==> src/rtl/uart_pkg.sv <==
// ----------------------------------------------------------------------------
// uart_pkg
// Shared definitions for the UART blocks (transmitter, receiver, arbiter).
//   uart_arb_state_t : arbiter FSM state encoding (IDLE, SEND, HOLD)
//   UART_FRAME_BITS  : default bits per frame (start + 8 data + stop)
//   UART_GAP_BITS    : default idle bit times after each frame
//   cycles_per_bit() : clock cycles per bit time, truncating division
// ----------------------------------------------------------------------------
package uart_pkg;

    typedef enum logic [1:0] {
        ARB_IDLE = 2'd0,
        ARB_SEND = 2'd1,
        ARB_HOLD = 2'd2
    } uart_arb_state_t;

    localparam int UART_FRAME_BITS = 10;
    localparam int UART_GAP_BITS   = 1;

    function automatic int cycles_per_bit(input int clk_freq, input int baud);
        return clk_freq / baud;
    endfunction

endpackage

==> src/rtl/rr_arbiter.sv <==
// ----------------------------------------------------------------------------
// rr_arbiter
// Purely combinational winner selection for uart_tx_arbiter.
//   i_req  [NUM_REQ] : request vector
//   i_ptr  [IW]      : index of the last granted requester (round-robin only)
//   o_gnt  [NUM_REQ] : one-hot winner (all zero when no request)
//   o_idx  [IW]      : index of the winner
// Configuration macro: UART_ARB_FIXED_PRI_EN -- when defined the block is a
// plain priority encoder (lowest index wins) and has no pointer input.
// ----------------------------------------------------------------------------
module rr_arbiter #(
    parameter int NUM_REQ = 4,
    parameter int IW      = $clog2(NUM_REQ)
) (
    input  logic [NUM_REQ-1:0] i_req,
`ifndef UART_ARB_FIXED_PRI_EN
    input  logic [IW-1:0]      i_ptr,
`endif
    output logic [NUM_REQ-1:0] o_gnt,
    output logic [IW-1:0]      o_idx
);

`ifdef UART_ARB_FIXED_PRI_EN
    // Scan from the top down so the lowest set index is the last to write.
    always_comb begin
        o_gnt = '0;
        o_idx = '0;
        for (int k = NUM_REQ - 1; k >= 0; k--) begin
            if (i_req[IW'(k)]) begin
                o_gnt        = '0;
                o_gnt[IW'(k)] = 1'b1;
                o_idx        = IW'(k);
            end
        end
    end
`else
    logic          w_found;
    int            w_cand;
    logic [IW-1:0] w_sel;

    // Search starts one past the last winner and wraps modulo NUM_REQ, so the
    // last winner is considered last.
    always_comb begin
        o_gnt   = '0;
        o_idx   = '0;
        w_found = 1'b0;
        w_cand  = 0;
        w_sel   = '0;
        for (int k = 1; k <= NUM_REQ; k++) begin
            w_cand = int'(i_ptr) + k;
            if (w_cand >= NUM_REQ) begin
                w_cand = w_cand - NUM_REQ;
            end
            w_sel = IW'(w_cand);
            if (!w_found && i_req[w_sel]) begin
                w_found      = 1'b1;
                o_gnt[w_sel] = 1'b1;
                o_idx        = w_sel;
            end
        end
    end
`endif

endmodule

==> src/rtl/uart_tx_arbiter.sv <==
// ----------------------------------------------------------------------------
// uart_tx_arbiter
// Shares one UART transmitter between NUM_REQ byte producers. One byte is
// accepted per frame; after each send pulse further sends are blocked for a
// full frame plus a guard gap, since the transmitter has no busy output.
//   clk              : system clock
//   rstn             : asynchronous active-low reset (shared with transmitter)
//   req      [N]     : per-requester request, held until granted
//   req_data [N][8]  : per-requester byte, stable while its req is high
//   grant    [N]     : one-hot single-cycle pulse, byte captured
//   tx_send          : single-cycle send pulse to the transmitter
//   tx_data  [8]     : byte to the transmitter, held until the next send
//   busy             : high whenever the FSM is not IDLE
//   owner    [log2N] : index of the most recent grant
// Configuration macro: UART_ARB_FIXED_PRI_EN -- fixed priority (lowest index
// wins, no round-robin pointer). Default is round-robin.
// ----------------------------------------------------------------------------
module uart_tx_arbiter
    import uart_pkg::*;
#(
    parameter int NUM_REQ    = 4,
    parameter int CLK_FREQ   = 50_000_000,
    parameter int BAUD       = 115200,
    parameter int FRAME_BITS = UART_FRAME_BITS,
    parameter int GAP_BITS   = UART_GAP_BITS
) (
    input  logic                       clk,
    input  logic                       rstn,
    input  logic [NUM_REQ-1:0]         req,
    input  logic [NUM_REQ-1:0][7:0]    req_data,
    output logic [NUM_REQ-1:0]         grant,
    output logic                       tx_send,
    output logic [7:0]                 tx_data,
    output logic                       busy,
    output logic [$clog2(NUM_REQ)-1:0] owner
);

    localparam int CYCLES_PER_BIT = cycles_per_bit(CLK_FREQ, BAUD);
    localparam int HOLD_CYCLES    = (FRAME_BITS + GAP_BITS) * CYCLES_PER_BIT;
    localparam int IW             = $clog2(NUM_REQ);
    localparam int CW             = $clog2(HOLD_CYCLES + 1);

    if (CYCLES_PER_BIT < 2) begin : g_bad_baud
        $error("uart_tx_arbiter: CLK_FREQ/BAUD must be at least 2");
    end
    if (NUM_REQ < 2 || NUM_REQ > 8) begin : g_bad_num_req
        $error("uart_tx_arbiter: NUM_REQ must be in 2..8");
    end

    uart_arb_state_t    r_state;
    logic [CW-1:0]      r_cnt;
    logic [NUM_REQ-1:0] r_grant;
    logic               r_tx_send;
    logic [7:0]         r_tx_data;
    logic               r_busy;
    logic [IW-1:0]      r_owner;
`ifndef UART_ARB_FIXED_PRI_EN
    logic [IW-1:0]      r_ptr;
`endif

    logic [NUM_REQ-1:0] w_win_gnt;
    logic [IW-1:0]      w_win_idx;
    logic               w_any;

    assign w_any = |req;

    rr_arbiter #(
        .NUM_REQ (NUM_REQ),
        .IW      (IW)
    ) u_rr_arbiter (
        .i_req   (req),
`ifndef UART_ARB_FIXED_PRI_EN
        .i_ptr   (r_ptr),
`endif
        .o_gnt   (w_win_gnt),
        .o_idx   (w_win_idx)
    );

    // grant/tx_send are registered on the edge that enters SEND, so they are
    // high exactly for the SEND cycle and low everywhere else.
    always_ff @(posedge clk or negedge rstn) begin
        if (!rstn) begin
            r_state   <= ARB_IDLE;
            r_cnt     <= '0;
            r_grant   <= '0;
            r_tx_send <= 1'b0;
            r_tx_data <= 8'h00;
            r_busy    <= 1'b0;
            r_owner   <= '0;
`ifndef UART_ARB_FIXED_PRI_EN
            r_ptr     <= IW'(NUM_REQ - 1);
`endif
        end else begin
            r_grant   <= '0;
            r_tx_send <= 1'b0;
            case (r_state)
                ARB_IDLE: begin
                    if (w_any) begin
                        r_state   <= ARB_SEND;
                        r_grant   <= w_win_gnt;
                        r_tx_send <= 1'b1;
                        r_tx_data <= req_data[w_win_idx];
                        r_owner   <= w_win_idx;
                        r_busy    <= 1'b1;
`ifndef UART_ARB_FIXED_PRI_EN
                        r_ptr     <= w_win_idx;
`endif
                    end
                end
                ARB_SEND: begin
                    // Counting HOLD_CYCLES-1 down to 0 gives HOLD_CYCLES cycles.
                    r_cnt   <= CW'(HOLD_CYCLES - 1);
                    r_state <= ARB_HOLD;
                end
                ARB_HOLD: begin
                    if (r_cnt == '0) begin
                        r_state <= ARB_IDLE;
                        r_busy  <= 1'b0;
                    end else begin
                        r_cnt <= r_cnt - CW'(1);
                    end
                end
                default: begin
                    r_state <= ARB_IDLE;
                    r_busy  <= 1'b0;
                end
            endcase
        end
    end

    assign grant   = r_grant;
    assign tx_send = r_tx_send;
    assign tx_data = r_tx_data;
    assign busy    = r_busy;
    assign owner   = r_owner;

endmodule
==> config.mk <==
export PLATFORM = ihp-sg13g2
export DESIGN_NAME = uart_tx_arbiter
export DESIGN_NICKNAME = d
export VERILOG_FILES = /design/src/rtl/uart_pkg.sv /design/src/rtl/rr_arbiter.sv /design/src/rtl/uart_tx_arbiter.sv
export SDC_FILE = /design/constraint.sdc
export NUM_CORES = 1
export LEC_CHECK = 0
export ABC_AREA = 1
export BUFFER_PORTS_ARGS = -buffer_cell sg13g2_buf_2
export CAP_MARGIN = 10
export CORE_MARGIN = 20
export CORE_UTILIZATION = 55
export CTS_CLUSTER_SIZE = 7
export DETAILED_ROUTE_END_ITERATION = 7
export PLACE_DENSITY = 0.91
export SETUP_SLACK_MARGIN = 0.2
export SYNTH_ARGS = -nofsm -noshare
export SYNTH_HDL_FRONTEND = slang
export SYNTH_SLANG_ARGS = --single-unit
==> constraint.sdc <==
create_clock -name clk -period 2 [get_ports clk]
set_clock_uncertainty 0.1 [all_clocks]
set_input_delay 0.4 -clock clk [delete_from_list [all_inputs] [get_ports clk]]
set_output_delay 0.4 -clock clk [all_outputs]
set_load 0.02 [all_outputs]
==> flow_metrics.tcl, run 1 <==
set metrics [dict create \
    wl_um 7710 \
    required_ps 2010 \
    r2r-end "tx_data[0]$_DFFE_PN0P_" \
    grt_pass1_vias 2232 \
    cts_tree "built" \
    cp-startpoint "r_ptr[0]$_DFFE_PN1P_" \
    synth_comb_area_leader "simple AND/OR/NAND/NOR gates" \
    worstPathCellList "buf_1 -> nor2_1 -> nor2_1 -> nor2_1 -> nor2_1 -> nor2b_2 -> nand2_1 -> nand2_1 -> nor2_1 -> nor2_2 -> buf_2 -> nand2_1 -> nand3_1" \
    cp_slowest_stage_delay_ps 250 \
    worst_pin_slew_ps 311 \
    ys_seq_elements 33 \
    p_clk_frac 0.164 \
    use_metal3 0.126 \
    fmax_mhz 606 \
    hold_buffers 0 \
    cts_buffers 9 \
    place_hpwl_um 5930 \
    routabilityCongestion 0.582 \
    initial_core_util 0.574 \
    grt_use_metal2 0.158 \
    grt_max_degree 9 \
    synth.mux.area_fraction 0 \
    finalHoldViolations 0 \
    vias 2147 \
    post_drt_wl_per_cell_um 20.0 \
    cts.sinks 33 \
    cts-root-buf "buf_4" \
    vias_per_cell 5.58 \
    drive_above_1_share 0.218 \
    synth_cell_types 24 \
    synth_compound_area_frac 0.0679 \
    avgSynthCellArea_um2 12.9 \
    busiest_layer "Metal2" \
    syn_to_final_growth_pct 21.8 \
    grt-ovfl-total 0 \
    p_leak_uw 0.150 \
    cp_max_fo 8 \
    internal_power_uw 1500 \
    relSlewSlack 0.876 \
    seq_area_um2 1620 \
    die_w_um 122 \
    reg2regPathDepth 13 \
    yosysWarnings 1 \
    drv_cap 0 \
    holdCritPathClass "flop to flop" \
    ys_top_cells_by_area "dfrbpq_1 43%, nand2_1 19%, nand3_1 8.5%" \
    clockBufferDepth 2 \
    seqPwrFrac 0.563 \
    cts_htree_levels 3 \
    ir_worst_vdd_mv 4.62 \
    nWellTaps 0 \
    postRouteAntennaNets 0 \
    synth_area_leader_cell "dfrbpq_1" \
    synth_simple_gate_area_share 0.435 \
    first_pass_iters 4 \
    synth_top_area_frac 0.432 \
    crit_path_top_delay_cell "dfrbpq_2" \
    use_metal4 0 \
    critPathLaunchType "flop" \
    hold_end "busy$_DFFE_PN0P_" \
    p_per_area_nw_per_um2 453 \
    crit_top_cell "nor2_1" \
    drc 0 \
    synthesis.instances 290 \
    nets 418 \
    hold_path_depth 2 \
    fin_tns_setup_ps 0 \
    io_pins 54 \
    drv_fanout 0 \
    worstSetupEndpointType "flop" \
    yosysSeqAreaShare 0.432 \
    synth-xor-area-share 0.00388 \
    period_share 0.825 \
    die_area_um2 15000 \
    drt_iter0_markers 99 \
    critPathKind "flop to flop" \
    outcome "finished, final reports clean" \
    n_fill_cell 317 \
    path_clk_slew_ps 40 \
    grt_pass1_wl_um 12200 \
    slew_viol_final 0 \
    rsz0062_at_grt "no" \
    power_frac_comb 0.273 \
    grt_use_total 0.0700 \
    p_sw_uw 567 \
    core_um2 6520 \
    cp.arrival_ps 1660 \
    fp.dieH_um 122 \
    rr_startpoint "r_ptr[0]$_DFFE_PN1P_" \
    hp-start "busy$_DFFE_PN0P_" \
    io_buffers 53 \
    insertion_delay_ps 220 \
    power.total_uw 2070 \
    multi_input_area_um2 1910 \
    switching_share 0.275 \
    syn_nets 328 \
    r2r_slack_ps 350 \
    num_rows 21 \
    setup_viol 0 \
    syn_area_um2 3740 \
    diodes 0 \
    grt_antenna_before_repair 0 \
    finalCriticalPeriod_ps 1650 \
]
==> worst max-delay path, delay by kind of cell (launching register included) <==
family / cells / cell delay (ps)
AND/OR/NAND/NOR: 11 / 910
flip-flops: 1 / 250
buffers and inverters: 2 / 270
==> layout make-up <==
class,count,area share
sequential,33,0.355
timing repair buffer,86,0.160
clock buffer,9,0.0287
multi-input combinational,229,0.420
clock inverter,7,0.00836
inverter,21,0.0279
==> power groups by stage <==
stage / Clock [uW] / Sequential, uW / Combinational [uW]
final: 339 / 1160 / 565
after CTS: 345 / 1160 / 533
after floorplan: 0 / 1170 / 385
after global placement: 0 / 1170 / 511
after detailed placement: 0 / 1170 / 532
after global routing: 375 / 1180 / 636
==> synthesized netlist by cell type <==
master    count
nand2_1     100
nand3_1      35
dfrbpq_1     33
nor2_1       30
inv_1        18
a21oi_1      13
o21ai_1      12
nor3_1        9
nor2b_1       7
nand2_2       5
nand2b_1      4
nand4_1       4
nor2_2        4
buf_2         2
buf_4         2
buf_8         2
inv_4         2
nor3_2        2
a21o_1        1
a221oi_1      1
buf_1         1
inv_2         1
nand3b_1      1
xor2_1        1
==> what timing repair did <==
action,4_1_cts,5_1_grt
endpoints found under the hold margin,0,0
resized for setup,0,7
setup endpoints to repair,0,19
setup buffers,0,11
==> state kept, by name, summed over array words and instances (netlist names) <==
name and flops:
r_state 2, grant 4, tx_data 8, owner 2, busy 1, r_cnt 13
tx_send 1, r_ptr 2
==> worst max path at each step <==
| stage | to | slack (ps) | cells past startpoint |
|---|---|---|---|
| after floorplan | tx_data[0]$_DFFE_PN0P_ | 500 | 11 |
| after global placement | tx_data[7]$_DFFE_PN0P_ | 210 | 13 |
| after detailed placement | tx_data[1]$_DFFE_PN0P_ | 160 | 13 |
| after CTS | tx_data[0]$_DFFE_PN0P_ | 220 | 13 |
| after global routing | tx_data[1]$_DFFE_PN0P_ | 200 | 13 |
| final | tx_data[0]$_DFFE_PN0P_ | 350 | 13 |
==> cell usage in the layout, fill, tap and decap left out, drive strengths merged <==
cell type / instances
nand2: 105
inv: 28
nand2b: 4
a21o: 1
xor2: 1
nand3: 35
nor2: 34
nand3b: 1
a21oi: 13
a221oi: 1
nor3: 11
nor2b: 7
buf: 95
o21ai: 12
nand4: 4
dfrbpq: 33
==> through the flow <==
stage          cells  hold WS, ps  area (um2)  utilization  worst slack (ps)
2_1_floorplan    290          175        3740            -               503
3_3_place_gp     358          180        4280        0.657               206
3_5_place_dp     358          184        4280        0.657               160
4_1_cts          374          194        4450        0.683               223
5_1_grt          385          211        4560        0.700               202
6_report         385          190        4560        0.700               349
==> per-layer routing <==
layer	wire length, um	part of all wire
Metal4	214	0.028
Metal3	3710	0.48
Metal2	3790	0.49
Metal5	0	0
==> logic make-up (layout without fill, tap and decap cells) <==
kind of cell           Yosys count  in the layout
AND/OR/NAND/NOR                201            201
buffers and inverters           28            123
AO/OA/AOI/OAI                   27             27
XOR/XNOR                         1              1
flip-flops                      33             33
No activity file was read; power rests on OpenSTA's default activity.
==> inputs of run 2 (changes only) <==
Settings changed: CORE_UTILIZATION 55 to 49, PLACE_DENSITY 0.91 to 0.86.
Clock period 2 ns to 1.4 ns, I/O delays scaled along.
==> flow_metrics.tcl, run 2 (synthesized netlist as in run 1, its figures left out) <==
set metrics [dict create \
    outcome "finished with violations" \
    violations "setup timing" \
    nets 468 \
    final_cells 435 \
    insertion_delay_ps 230 \
    grt_use_total 0.0822 \
    drv_cap 0 \
    crit_buf_inv 2 \
    cts_buffers 9 \
    worstPathCellList "nor2_2 -> nand2_1 -> nand2_2 -> nor2_2 -> buf_2 -> nand2_2 -> nor2b_2 -> nand2_2 -> nand2_2 -> nor2_2 -> nor2_2 -> buf_8 -> nand2_1 -> nand3_1" \
    grt_pass1_wl_um 14700 \
    wl_um 9750 \
    n_fill_cell 310 \
    required_ps 1410 \
    finalWorstSetupSlack_ps -129 \
    period_share 1.09 \
    cts_htree_levels 3 \
    cts_tree "built" \
    routabilityCongestion 0.588 \
    dpl.cell_count 388 \
    relSlewSlack 0.902 \
    io_pins 54 \
    worstSetupEndpointType "flop" \
    regMostFlops "r_cnt" \
    cp_slowest_stage_delay_ps 270 \
    nWellTaps 0 \
    io_buffers 53 \
    hold_buffers 0 \
    cts.sinks 33 \
    slew_viol_final 0 \
    critPathLaunchType "flop" \
    grt_pass1_vias 2397 \
    final_cell_mix "65 x nand2_2, 64 x buf_2, 56 x buf_1" \
    first_pass_iters 4 \
    post_drt_wl_per_cell_um 22.4 \
    seq_area_um2 1620 \
    cp.arrival_ps 1540 \
    vias 2453 \
    drt_iter0_markers 158 \
    place_hpwl_um 6710 \
    worst_pin_slew_ps 247 \
    drc 0 \
    path_clk_slew_ps 40 \
    core_um2 7220 \
    fp.dieH_um 127 \
    vias_per_cell 5.64 \
    die_area_um2 16200 \
    critPathKind "flop to flop" \
    grt-ovfl-total 0 \
    grt_max_degree 9 \
    ir_worst_vdd_mv 3.92 \
    postRouteAntennaNets 0 \
    fmax_mhz 654 \
    p_per_area_nw_per_um2 597 \
    grt_antenna_before_repair 0 \
    power.total_uw 3290 \
    drv_fanout 0 \
    initial_core_util 0.518 \
    cp_max_fo 8 \
    p_leak_uw 0.155 \
    largest_reg_flops 13 \
    setup_viol 29 \
    final_common_cell "nand2_2" \
    critPathTopFamily "simple AND/OR/NAND/NOR gates" \
    cts-root-buf "buf_4" \
    worst_hold_slack_ps 146 \
    finalHoldViolations 0 \
    holdCritPathClass "input pin to async pin" \
    diodes 0 \
    clockBufferDepth 2 \
    num_rows 22 \
    syn_to_final_growth_pct 47.2 \
    crit_path_top_delay_cell "dfrbpq_2" \
    multi_input_area_um2 2200 \
    rsz0062_at_grt "yes" \
    die_w_um 127 \
    finalCriticalPeriod_ps 1530 \
    drive_above_1_share 0.432 \
]
## run 2: cell count changes in the layout (fill, tap and decap cells not counted), sizes merged
cell	before	now
buf	95	145
## run 2: power breakdown
group	switching (uW)	total [uW]	internal, uW
combinational	633	1120	490
clock	236	486	250
sequential	116	1680	1560
total	985	3290	2300
## run 2: worst reg2reg max path, stage by stage (launching register included)
cell and delay, ps:
dfrbpq_2 270, nor2_2 80, nand2_1 60, nand2_2 60, nor2_2 130, buf_2 120, nand2_2 50, nor2b_2 90
nand2_2 60, nand2_2 50, nor2_2 50, nor2_2 90, buf_8 110, nand2_1 70, nand3_1 40
## run 2: per-stage QoR
step           setup WS (ps)  utilization  instance area, um2  TNS, ps
6_report                -129        0.762                5510    -1970
2_1_floorplan           3.60            -                3850        0
3_5_place_dp            -155        0.646                4660    -1340
5_1_grt                 -226        0.762                5510    -4450
4_1_cts                -27.4        0.713                5150     -156
3_3_place_gp           -77.4        0.646                4660     -557
## run 2: metal layers
layer	wire length, um	global-route usage	up-vias
Metal1	-	-	1254
Metal2	5120	0.216	1100
Metal3	3990	0.124	99
Metal4	637	0	0
Metal5	0	0	-
## run 2: timing repair
item | 4_1_cts | 5_1_grt
setup buffers | 19 | 12
pin swaps | 19 | 15
setup endpoints to repair | 31 | 31
gates resized for setup | 43 | 46
## run 2: worst paths after layout
check                      slack [ps]                 start                      to  depth (start not counted)
hold / removal                    150                  rstn  tx_data[6]$_DFFE_PN0P_                          1
min in group clk                  190      busy$_DFFE_PN0P_        busy$_DFFE_PN0P_                          2
setup / recovery                 -130  r_ptr[0]$_DFFE_PN1P_  tx_data[1]$_DFFE_PN0P_                         14
setup reg to reg                 -130  r_ptr[0]$_DFFE_PN1P_  tx_data[1]$_DFFE_PN0P_                         14
hold reg to reg                   190      busy$_DFFE_PN0P_        busy$_DFFE_PN0P_                          2
max in group asynchronous         710                  rstn    r_cnt[3]$_DFFE_PN0P_                          3
## run 2: area by class of cell
class,count,share of cell area
Inverter,21,0.0277
Clock inverter,7,0.00692
Clock buffer,9,0.0237
Sequential cell,33,0.295
Multi-Input combinational cell,229,0.399
Timing Repair Buffer,136,0.248
